[src/rtl/bus_pkg.sv]
// Shared bus definitions: FSM states, decode regions, open-bus value.
package bus_pkg;

  typedef enum logic [1:0] {
    ST_IDLE = 2'd0,
    ST_REQ  = 2'd1,
    ST_DONE = 2'd2
  } state_e;

  typedef enum logic [1:0] {
    REG_RAM      = 2'd0,
    REG_IO       = 2'd1,
    REG_UNMAPPED = 2'd2
  } region_e;

  // Value driven on DI when nothing answers the CPU.
  localparam logic [7:0] OPEN_BUS = 8'hFF;

endpackage

[src/rtl/bus_resp_if.sv]
// CPU-side bus cycle: address, write strobe/data, read data and ready.
interface bus_resp_if;
  logic [15:0] AB;
  logic        WE;
  logic [7:0]  DO;
  logic [7:0]  DI;
  logic        RDY;

  modport master (output AB, output WE, output DO, input DI, input RDY);
  modport slave  (input AB, input WE, input DO, output DI, output RDY);
endinterface

[src/rtl/bus_decode.sv]
// Combinational CPU address decode into RAM / I/O page / unmapped.
module bus_decode
  import bus_pkg::*;
#(
  parameter logic [7:0] IO_PAGE = 8'hD0
) (
  input  logic [15:0] i_ab,
  output region_e     o_region
);

  logic [7:0] w_unused_ab_lo;
  assign w_unused_ab_lo = i_ab[7:0];

  // RAM takes priority so a low IO_PAGE cannot shadow RAM.
  always_comb begin
    o_region = REG_UNMAPPED;
    if (!i_ab[15])               o_region = REG_RAM;
    else if (i_ab[15:8] == IO_PAGE) o_region = REG_IO;
  end

endmodule

[src/rtl/bus_resp.sv]
// Memory-side bus responder: zero-wait RAM, req/ack I/O, open-bus elsewhere.
// Optional feature macro: BUS_TIMEOUT_EN (aborts stalled I/O accesses).
module bus_resp
  import bus_pkg::*;
#(
  parameter logic [7:0]  IO_PAGE     = 8'hD0,
  parameter int unsigned TIMEOUT_CYC = 16
) (
  input  logic          clk,
  input  logic          rst_n,
  bus_resp_if.slave     cpu,
  output logic [14:0]   ram_addr,
  output logic          ram_we,
  output logic [7:0]    ram_wdata,
  input  logic [7:0]    ram_rdata,
  output logic          io_req,
  output logic          io_we,
  output logic [7:0]    io_addr,
  output logic [7:0]    io_wdata,
  input  logic          io_ack,
  input  logic [7:0]    io_rdata,
  output logic          err,
  input  logic          err_clr
);

  region_e    w_region;
  logic       w_io_hit;
  logic       w_timeout;
  logic [7:0] w_di;
  state_e     r_state;
  logic       r_io_req;
  logic       r_io_we;
  logic [7:0] r_io_addr;
  logic [7:0] r_io_wdata;
  logic [7:0] r_rdata_q;

  bus_decode #(.IO_PAGE(IO_PAGE)) u_decode (
    .i_ab     (cpu.AB),
    .o_region (w_region)
  );

  assign w_io_hit = (w_region == REG_IO);

`ifdef BUS_TIMEOUT_EN
  logic [4:0] r_cnt;
  logic       r_err;

  assign w_timeout = (r_state == ST_REQ) && !io_ack &&
                     (r_cnt == 5'(TIMEOUT_CYC - 1));

  // Count REQ cycles without ack; cleared on REQ entry.
  always_ff @(posedge clk or negedge rst_n) begin
    if (!rst_n)                               r_cnt <= '0;
    else if (r_state == ST_IDLE && w_io_hit)  r_cnt <= '0;
    else if (r_state == ST_REQ && !io_ack && !w_timeout) r_cnt <= r_cnt + 5'd1;
  end

  // Sticky timeout flag; a coincident set overrides the clear.
  always_ff @(posedge clk or negedge rst_n) begin
    if (!rst_n)         r_err <= 1'b0;
    else if (w_timeout) r_err <= 1'b1;
    else if (err_clr)   r_err <= 1'b0;
  end

  assign err = r_err;
`else
  logic w_unused_err_clr;
  assign w_unused_err_clr = err_clr;
  assign w_timeout        = 1'b0;
  assign err              = 1'b0;
`endif

  // I/O access sequencer: latch request, wait for ack (or timeout), complete.
  always_ff @(posedge clk or negedge rst_n) begin
    if (!rst_n) begin
      r_state    <= ST_IDLE;
      r_io_req   <= 1'b0;
      r_io_we    <= 1'b0;
      r_io_addr  <= '0;
      r_io_wdata <= '0;
      r_rdata_q  <= '0;
    end else begin
      case (r_state)
        ST_IDLE: begin
          if (w_io_hit) begin
            r_io_addr  <= cpu.AB[7:0];
            r_io_wdata <= cpu.DO;
            r_io_we    <= cpu.WE;
            r_io_req   <= 1'b1;
            r_state    <= ST_REQ;
          end
        end
        ST_REQ: begin
          if (io_ack) begin
            r_rdata_q <= io_rdata;
            r_io_req  <= 1'b0;
            r_state   <= ST_DONE;
          end else if (w_timeout) begin
            r_rdata_q <= OPEN_BUS;
            r_io_req  <= 1'b0;
            r_state   <= ST_DONE;
          end
        end
        ST_DONE: r_state <= ST_IDLE;
        default: r_state <= ST_IDLE;
      endcase
    end
  end

  // Read data mux: completed I/O, RAM, or open bus.
  always_comb begin
    w_di = OPEN_BUS;
    if (r_state == ST_DONE)       w_di = r_io_we ? OPEN_BUS : r_rdata_q;
    else if (w_region == REG_RAM) w_di = ram_rdata;
  end

  assign cpu.DI    = w_di;
  assign cpu.RDY   = ((r_state == ST_IDLE) && !w_io_hit) || (r_state == ST_DONE);
  assign ram_addr  = cpu.AB[14:0];
  assign ram_wdata = cpu.DO;
  assign ram_we    = cpu.WE && (w_region == REG_RAM) && (r_state == ST_IDLE);
  assign io_req    = r_io_req;
  assign io_we     = r_io_we;
  assign io_addr   = r_io_addr;
  assign io_wdata  = r_io_wdata;

endmodule

[src/flat_wrapper.sv]
// flat-port wrapper written by rule: the top's interface ports become plain ports
module bus_resp_flat import bus_pkg::*;
#(
  parameter logic [7:0]  IO_PAGE     = 8'hD0,
  parameter int unsigned TIMEOUT_CYC = 16
)
  (clk, rst_n, ram_addr, ram_we, ram_wdata, ram_rdata, io_req, io_we, io_addr, io_wdata, io_ack, io_rdata, err, err_clr, cpu_AB, cpu_WE, cpu_DO, cpu_DI, cpu_RDY);
  bus_resp_if cpu_i ();
  input  logic clk;
  input  logic rst_n;
  output logic [14:0] ram_addr;
  output logic ram_we;
  output logic [7:0] ram_wdata;
  input  logic [7:0] ram_rdata;
  output logic io_req;
  output logic io_we;
  output logic [7:0] io_addr;
  output logic [7:0] io_wdata;
  input  logic io_ack;
  input  logic [7:0] io_rdata;
  output logic err;
  input  logic err_clr;
  input wire logic [$bits(cpu_i.AB)-1:0] cpu_AB;
  input wire logic [$bits(cpu_i.WE)-1:0] cpu_WE;
  input wire logic [$bits(cpu_i.DO)-1:0] cpu_DO;
  output wire logic [$bits(cpu_i.DI)-1:0] cpu_DI;
  output wire logic [$bits(cpu_i.RDY)-1:0] cpu_RDY;
  assign cpu_i.AB = cpu_AB;
  assign cpu_i.WE = cpu_WE;
  assign cpu_i.DO = cpu_DO;
  assign cpu_DI = cpu_i.DI;
  assign cpu_RDY = cpu_i.RDY;
  bus_resp #(.IO_PAGE(IO_PAGE), .TIMEOUT_CYC(TIMEOUT_CYC)) u_core (.clk(clk), .rst_n(rst_n), .cpu(cpu_i), .ram_addr(ram_addr), .ram_we(ram_we), .ram_wdata(ram_wdata), .ram_rdata(ram_rdata), .io_req(io_req), .io_we(io_we), .io_addr(io_addr), .io_wdata(io_wdata), .io_ack(io_ack), .io_rdata(io_rdata), .err(err), .err_clr(err_clr));
endmodule
[config.mk]
export PLATFORM = ihp-sg13g2
export DESIGN_NAME = bus_resp_flat
export DESIGN_NICKNAME = d
export VERILOG_FILES = /design/src/rtl/bus_pkg.sv /design/src/rtl/bus_resp_if.sv /design/src/rtl/bus_decode.sv /design/src/rtl/bus_resp.sv /design/src/flat_wrapper.sv
export SDC_FILE = /design/constraint.sdc
export NUM_CORES = 1
export LEC_CHECK = 0
export BUFFER_PORTS_ARGS = -buffer_cell sg13g2_buf_4
export CAP_MARGIN = 10
export CORE_MARGIN = 24
export CORE_UTILIZATION = 45
export CTS_BUF_LIST = sg13g2_buf_4
export CTS_CLUSTER_SIZE = 4
export DETAILED_ROUTE_END_ITERATION = 10
export HOLD_SLACK_MARGIN = 0.1
export PLACE_DENSITY_LB_ADDON = 0.25
export SLEW_MARGIN = 10
export SYNTH_ARGS = -nofsm -noshare
export SYNTH_HDL_FRONTEND = slang
export SYNTH_SLANG_ARGS = --single-unit
[constraint.sdc]
create_clock -name clk -period 1.25 [get_ports clk]
set_clock_uncertainty 0.1 [all_clocks]
set_input_delay 0.0625 -clock clk [delete_from_list [all_inputs] [get_ports clk]]
set_output_delay 0.0625 -clock clk [all_outputs]
set_load 0.02 [all_outputs]
==> impl_metrics.tcl, run 1 <==
set metrics [dict create \
    synth_top_area_share_pct 55.1 \
    placementRows 19 \
    fin_cells 232 \
    grt_pass1_wl_um 9890 \
    io_pins 97 \
    routedWlPerCell_um 29.6 \
    ys.flop_type "dfrbpq_1" \
    firstDrtPassIters 4 \
    hold_violations 0 \
    grt_overflow 0 \
    drtIter0Drc 55 \
    crit_chain "nand2b_1 > buf_1 > nor3_1 > a21oi_1 > buf_4" \
    antenna_found_initial 0 \
    arrival_ns 0.98 \
    rsz0062_at_grt "false" \
    muxShareOfSynthArea_pct 19.0 \
    finalSetupViolCount 0 \
    synth_comb_area_leader "multiplexers" \
    clk_latency_ns 0.19 \
    syn_nets 170 \
    routed_wl_um 6870 \
    power.leakage_nw 116 \
    synth_area_per_cell_um2 19.9 \
    status "finished clean" \
    hold_class "input port to flop" \
    crit_path_end_kind "primary output" \
    synth_most_common_cell "dfrbpq_1" \
    numCtsBuffers 5 \
    powerDensity_nw_per_um2 491 \
    maxSlewViolCount 0 \
    num-nets-final 279 \
    grt_pass1_vias 1343 \
    place_congestion 0.556 \
    htree_num_levels 2 \
    n_antenna_cell 0 \
    fin_tns_setup_ns 0 \
    cpMaxStageDelayCell "dfrbpq_1" \
    cts_setup_buffers 0 \
    synth-seq-cells 28 \
    core_um2 5310 \
    dpl.hpwl_um 5730 \
    fill_cells 217 \
    placed_cells 200 \
    syn-cell-area_um2 2490 \
    die_h_um 122 \
    grt_max_degree 9 \
    cts_tree "done" \
    synth_common_cells "dfrbpq_1, buf_1, mux2_1" \
    netlist_instances 125 \
    drive_gt1_share_pct 44.4 \
    ys_warn_count 1 \
    postRouteAntennaNets 0 \
    synth_top_area_cell "dfrbpq_1" \
    dieWidth_um 122 \
    synth_xor_area_share_pct 0 \
    grt.total_usage_pct 6.36 \
    taps 0 \
    vdd.ir_drop.worst_uv 3510 \
    die_area_um2 15000 \
    drv_fanout 0 \
    drc 0 \
    vias_per_cell 5.03 \
    fin_crit_sh_pct 91.2 \
    vias 1168 \
    synth.area.top_cells "dfrbpq_1, mux2_1, buf_1" \
    synth-compound-area-share_pct 3.28 \
    cp_slowest_stage_delay_ns 0.25 \
    worst_pin_slew_ns 0.220 \
    cp-start-kind "flop" \
    start_util_pct 46.9 \
    crit_buf_inv 2 \
    clock_path_buffers 2 \
    cp_top_family "buffers and inverters" \
    cts_root_buf "buf_4" \
    worstPathMaxFanout 7 \
    period_needed_ns 1.14 \
    cap_violations 0 \
    clock.fmax_mhz 878 \
    cp.required_ns 1.09 \
    clkTransAtPathRegs_ns 0.05 \
    syn2layout_area_growth_pct 67.5 \
    synth_cell_types 19 \
    ys_seq_area_share_pct 55.1 \
    clock_sinks 28 \
    path_class "flop to primary output" \
    relSlewSlack_pct 91.2 \
    yosys.area_share.simple_pct 10.1 \
    io_buffer_count 94 \
]
-- cell families (layout without fill, tap and decap cells) --
group           after synthesis  after routing
other cells                   1              1
mux                          26             26
compound gates                9              9
buf+inv                      33            140
flops                        28             28
simple gates                 28             28
-- layout make-up --
class	instances	area, µm²	share of cell area (%)
Sequential cell	28	1370	32.9
Clock buffer	5	72.6	1.74
Inverter	3	16.3	0.392
Timing Repair Buffer	132	1890	45.5
Multi-Input combinational cell	63	804	19.3
Tie cell	1	7.26	0.174
-- final timing paths --
kind | from | end | slack [ns] | cells past startpoint
hold reg to reg | u_core.io_req | u_core.io_req | 0.22 | 2
hold / removal | cpu_AB[11] | u_core.r_state[0] | 0.15 | 6
setup reg to reg | u_core.r_state[0] | u_core.io_addr[6] | 0.24 | 3
setup / recovery | u_core.r_state[0] | cpu_DI[0] | 0.11 | 5
min in group asynchronous | rst_n | u_core.io_wdata[3] | 0.35 | 2
max in group asynchronous | rst_n | u_core.r_rdata_q[2] | 0.42 | 3
-- cell usage in the layout (no fill, tap or decap), drive strengths merged --
cell type / count
a21oi: 8
buf: 110
nand3b: 1
nor2b: 3
nand2b: 1
o21ai: 1
dfrbpq: 28
mux2: 26
inv: 3
dlygate4sd3: 27
nor4: 1
tielo: 1
or3: 1
nand4: 1
nor2: 12
nor3: 8
-- repair_timing --
item	in CTS	in global routing
setup endpoints to repair	0	0
hold endpoints to repair	33	0
hold buffers	27	0
gates resized for setup	0	0
-- through the flow --
stage / worst slack, ns / area, µm² / hold WS, ns / utilization [%] / total power [mW]
floorplan: 0.203 / 2490 / 0.0595 / - / 1.47
global placement: 0.123 / 3650 / 0.157 / 68.8 / 1.68
detailed placement: 0.0968 / 3650 / 0.158 / 68.8 / 1.69
CTS: 0.102 / 4170 / 0.140 / 78.5 / 2.06
global route: 0.0151 / 4170 / 0.157 / 78.5 / 2.12
finish: 0.110 / 4170 / 0.149 / 78.5 / 2.04
-- metal layers --
| layer | global-route usage [%] | wire length, µm | part of all wire [%] |
|---|---|---|---|
| Metal2 | 15.9 | 3730 | 54 |
| Metal5 | 0 | 0 | 0 |
| Metal3 | 10.2 | 3130 | 46 |
| Metal4 | 0 | 18 | 0.26 |
-- sequential cells by signal, indices dropped and copies added (netlist names) --
register and flops:
u_core.r_rdata_q 8, u_core.r_state 2, u_core.io_req 1, u_core.io_addr 8, u_core.io_wdata 8, u_core.io_we 1
-- report_power, final --
| part | internal, mW | total (mW) | switching, mW |
|---|---|---|---|
| sequential | 1.30 | 1.33 | 0.0258 |
| combinational | 0.243 | 0.395 | 0.152 |
| clock | 0.148 | 0.320 | 0.173 |
| total | 1.69 | 2.04 | 0.350 |
-- tightest hold or removal path: stages --
cell and delay (ns):
buf_4 0.07, nor2_2 0.03, nand4_1 0.05, buf_1 0.08
mux2_1 0.10, nor2_1 0.03
No activity file was read; power rests on OpenSTA's default activity.
==> run 2, diff against run 1 <==
- clock period: 1.25 -> 1.2 ns (I/O delays scaled with it)
==> impl_metrics.tcl, run 2 (synthesis gave the netlist of run 1 again) <==
set metrics [dict create \
    status "finished clean" \
    routedWlPerCell_um 29.1 \
    grt.total_usage_pct 6.26 \
    cts_tree "done" \
    io_pins 97 \
    r2r_slack_ns 0.20 \
    crit_path_start "u_core.r_state[0]" \
    placementRows 19 \
    grt_pass1_wl_um 9810 \
    powerDensity_nw_per_um2 510 \
    numCtsBuffers 5 \
    worstPathMaxFanout 7 \
    cts_root_buf "buf_4" \
    cp-start-kind "flop" \
    postRouteAntennaNets 0 \
    whs_ns 0.158 \
    clock.fmax_mhz 927 \
    path_class "flop to primary output" \
    hold_class "input port to flop" \
    vias 1170 \
    drtIter0Drc 29 \
    final_common_cell "buf_4" \
    grt_pass1_vias 1335 \
    die_h_um 122 \
    syn2layout_area_growth_pct 68.1 \
    routed_wl_um 6760 \
    dieWidth_um 122 \
    relSlewSlack_pct 91.4 \
    core_um2 5310 \
    power.leakage_nw 120 \
    rsz0062_at_grt "false" \
    num-nets-final 279 \
    clock_sinks 28 \
    drive_gt1_share_pct 46.1 \
    total_power_mw 2.13 \
    min_from "cpu_AB[11]" \
    drc 0 \
    taps 0 \
    clock_path_buffers 2 \
    worst_pin_slew_ns 0.217 \
    rr_startpoint "u_core.r_state[1]" \
    die_area_um2 15000 \
    arrival_ns 0.92 \
    vias_per_cell 5.04 \
    n_antenna_cell 0 \
    cap_violations 0 \
    start_util_pct 46.9 \
    period_needed_ns 1.08 \
    grt_max_degree 9 \
    clkTransAtPathRegs_ns 0.05 \
    finalSetupViolCount 0 \
    drv_fanout 0 \
    crit_path_end_kind "primary output" \
    clk_latency_ns 0.19 \
    antenna_found_initial 0 \
    vdd.ir_drop.worst_uv 5740 \
    hold_violations 0 \
    maxSlewViolCount 0 \
    htree_num_levels 2 \
    grt_overflow 0 \
    cts_setup_buffers 0 \
    place_congestion 0.556 \
    io_buffer_count 94 \
    fin_crit_sh_pct 89.9 \
    dpl.hpwl_um 5690 \
    cp.required_ns 1.04 \
    layout_common_cells "buf_4, dlygate4sd3_1, dfrbpq_1" \
    fin_tns_setup_ns 0 \
    firstDrtPassIters 4 \
]
## run 2: cell count changes in the layout (fill, tap and decap cells not counted)
cell,change
buf_2,+1
nor3_1,-1
nand2b_1,-1
buf_1,-1
dfrbpq_1,-1
nor3_2,+1
nand2b_2,+1
dfrbpq_2,+1
## run 2: area by class of cell
type | count | area [µm²]
repair buffers | 132 | 1900
flip-flops and latches | 28 | 1370
fillers | 192 | 1130
multi-input cells | 63 | 816
clock buffers | 5 | 72.6
inverters | 3 | 16.3
tie cells | 1 | 7.26
## run 2: what timing repair did
item / CTS / global route
endpoints found under the setup margin: 0 / 7
hold buffers: 27 / 0
endpoints found under the hold margin: 33 / 0
gates resized for setup: 0 / 4
## run 2: worst max-delay path: stages (launching register included)
cell and delay (ns):
dfrbpq_2 0.22, nand2b_2 0.12, buf_2 0.12, nor3_1 0.10
a21oi_1 0.06, buf_4 0.11
## run 2: power by group
part	total, mW	switching, mW	internal, mW
logic	0.413	0.159	0.254
registers	1.39	0.0283	1.36
clock network	0.333	0.179	0.154
## run 2: worst paths after layout
| path | to | cells after the start |
|---|---|---|
| setup / recovery | cpu_DI[3] | 5 |
| hold / removal | u_core.r_state[0] | 6 |
| setup reg to reg | u_core.io_wdata[5] | 3 |
| hold reg to reg | u_core.r_rdata_q[0] | 1 |
| max in group asynchronous | u_core.io_addr[3] | 3 |
| min in group asynchronous | u_core.io_wdata[3] | 2 |
## run 2: per-layer routing
layer | GRT usage [%] | wire length, µm | vias up
Metal5 | 0 | 0 | -
Metal3 | 9.78 | 3020 | 9
Metal4 | 0 | 18 | 0
Metal1 | - | - | 638
Metal2 | 16.0 | 3710 | 523
## run 2: through the flow
| stage | utilization, % | cell area, µm² | worst slack, ns | std cells |
|---|---|---|---|---|
| 2_1_floorplan | - | 2490 | 0.155 | 125 |
| 3_3_place_gp | 68.8 | 3650 | 0.0770 | 200 |
| 3_5_place_dp | 68.8 | 3650 | 0.0380 | 200 |
| 4_1_cts | 78.5 | 4170 | 0.0722 | 232 |
| 5_1_grt | 78.8 | 4180 | 0.0247 | 232 |
| 6_report | 78.8 | 4180 | 0.122 | 232 |
==> run 3, diff against run 2 <==
- BUFFER_PORTS_ARGS: -buffer_cell sg13g2_buf_4 -> not set
- CORE_MARGIN: 24 -> not set
- CORE_UTILIZATION: 45 -> 55
- DONT_BUFFER_PORTS: not set -> 1
==> impl_metrics.tcl, run 3 (synthesis gave the netlist of run 1 again) <==
set metrics [dict create \
    crit_path_end_kind "flop" \
    drive_gt1_share_pct 11.3 \
    cp.required_ns 1.18 \
    relSlewSlack_pct 91.2 \
    drv_fanout 0 \
    cts_tree "done" \
    grt.total_usage_pct 7.23 \
    cp_slowest_stage_delay_ns 0.38 \
    dieWidth_um 102 \
    power.leakage_nw 105 \
    place_congestion 0.539 \
    clkTransAtPathRegs_ns 0.05 \
    io_pins 97 \
    grt_overflow 0 \
    numCtsBuffers 5 \
    grt_pass1_wl_um 7960 \
    place_ws_ns 0.0785 \
    crit_chain "nand3b_1 > mux2_1 > dlygate4sd3_1" \
    postRouteAntennaNets 0 \
    core_um2 4290 \
    powerDensity_nw_per_um2 646 \
    vdd.ir_drop.worst_uv 5550 \
    start_util_pct 58.0 \
    routed_wl_um 5490 \
    status "finished clean" \
    fin_crit_sh_pct 96.3 \
    firstDrtPassIters 4 \
    finalSetupViolCount 0 \
    worstPathMaxFanout 6 \
    hold_violations 0 \
    post-route-util_pct 70.4 \
    fin_tns_setup_ns 0 \
    htree_num_levels 2 \
    grt_pass1_vias 986 \
    dpl.hpwl_um 3460 \
    cts_root_buf "buf_4" \
    final_common_cell "dlygate4sd3_1" \
    path_class "flop to flop" \
    cpMaxStageDelayCell "dlygate4sd3_1" \
    drc 0 \
    cap_violations 0 \
    arrival_ns 1.14 \
    vias_per_cell 6.04 \
    grt_max_degree 29 \
    routedWlPerCell_um 36.4 \
    period_needed_ns 1.16 \
    maxSlewViolCount 0 \
    worst_pin_slew_ns 0.222 \
    drtIter0Drc 32 \
    io_buffer_count 0 \
    clock_path_buffers 2 \
    clock.fmax_mhz 865 \
    layout_setup_ws_ns 0.0439 \
    hold_class "input port to flop" \
    vias 912 \
    die_area_um2 10500 \
    num-nets-final 198 \
    crit_buf_inv 1 \
    n_antenna_cell 0 \
    placementRows 17 \
    syn2layout_area_growth_pct 21.4 \
    clock_sinks 28 \
    cp_top_family "buffers and inverters" \
    taps 0 \
    antenna_found_initial 0 \
    layout_common_cells "dlygate4sd3_1, dfrbpq_1, mux2_1" \
    die_h_um 102 \
    clk_latency_ns 0.19 \
    cp-start-kind "flop" \
]
-- run 3: metrics by stage --
step | instance area (µm²) | std cells | power (mW) | hold slack (ns)
2_1_floorplan | 2490 | 125 | 1.53 | 0.0570
3_3_place_gp | 2270 | 103 | 1.51 | 0.0201
3_5_place_dp | 2270 | 103 | 1.51 | 0.0201
4_1_cts | 2950 | 144 | 1.96 | 0.110
5_1_grt | 3020 | 151 | 2.02 | 0.144
6_report | 3020 | 151 | 1.95 | 0.105
-- run 3: timing repair --
| action | 4_1_cts | 5_1_grt |
|---|---|---|
| setup endpoints to repair | 2 | 7 |
| hold endpoints to repair | 78 | 0 |
| setup buffers | 0 | 2 |
| hold buffers | 36 | 0 |
| resized for setup | 3 | 4 |
-- run 3: power by group --
group | internal (mW) | switching (mW)
combinational | 0.112 | 0.0863
clock | 0.154 | 0.181
sequential | 1.36 | 0.0605
total | 1.62 | 0.327
-- run 3: final cells by class --
cell class	instances	area, µm²
Sequential cell	28	1370
Fill cell	188	1270
Multi-Input combinational cell	63	836
Timing Repair Buffer	51	715
Clock buffer	5	72.6
Inverter	3	16.3
Tie cell	1	7.26
-- run 3: final timing paths --
| path | startpoint | end | slack, ns | depth (start not counted) |
|---|---|---|---|---|
| max | u_core.r_state[1] | u_core.r_rdata_q[4] | 0.04 | 3 |
| min | cpu_AB[11] | u_core.io_req | 0.11 | 4 |
| max reg2reg | u_core.r_state[1] | u_core.r_rdata_q[4] | 0.04 | 3 |
| min reg2reg | u_core.r_rdata_q[2] | u_core.r_rdata_q[2] | 0.23 | 1 |
| max in group asynchronous | rst_n | u_core.r_rdata_q[1] | 0.38 | 3 |
| min in group asynchronous | rst_n | u_core.io_addr[7] | 0.51 | 3 |
-- run 3: tightest hold or removal path, delay by kind of cell --
kind / cells / cell delay, ns
compound gates: 1 / 0.07
simple gates: 3 / 0.23
-- run 3: metal layers --
layer	share of wire, %	wire length [µm]	vias to the layer above	track usage, %
Metal5	0	0	-	0
Metal4	0.40	22	0	0
Metal3	43	2350	4	10.8
Metal2	57	3120	433	19.4
Metal1	-	-	475	-
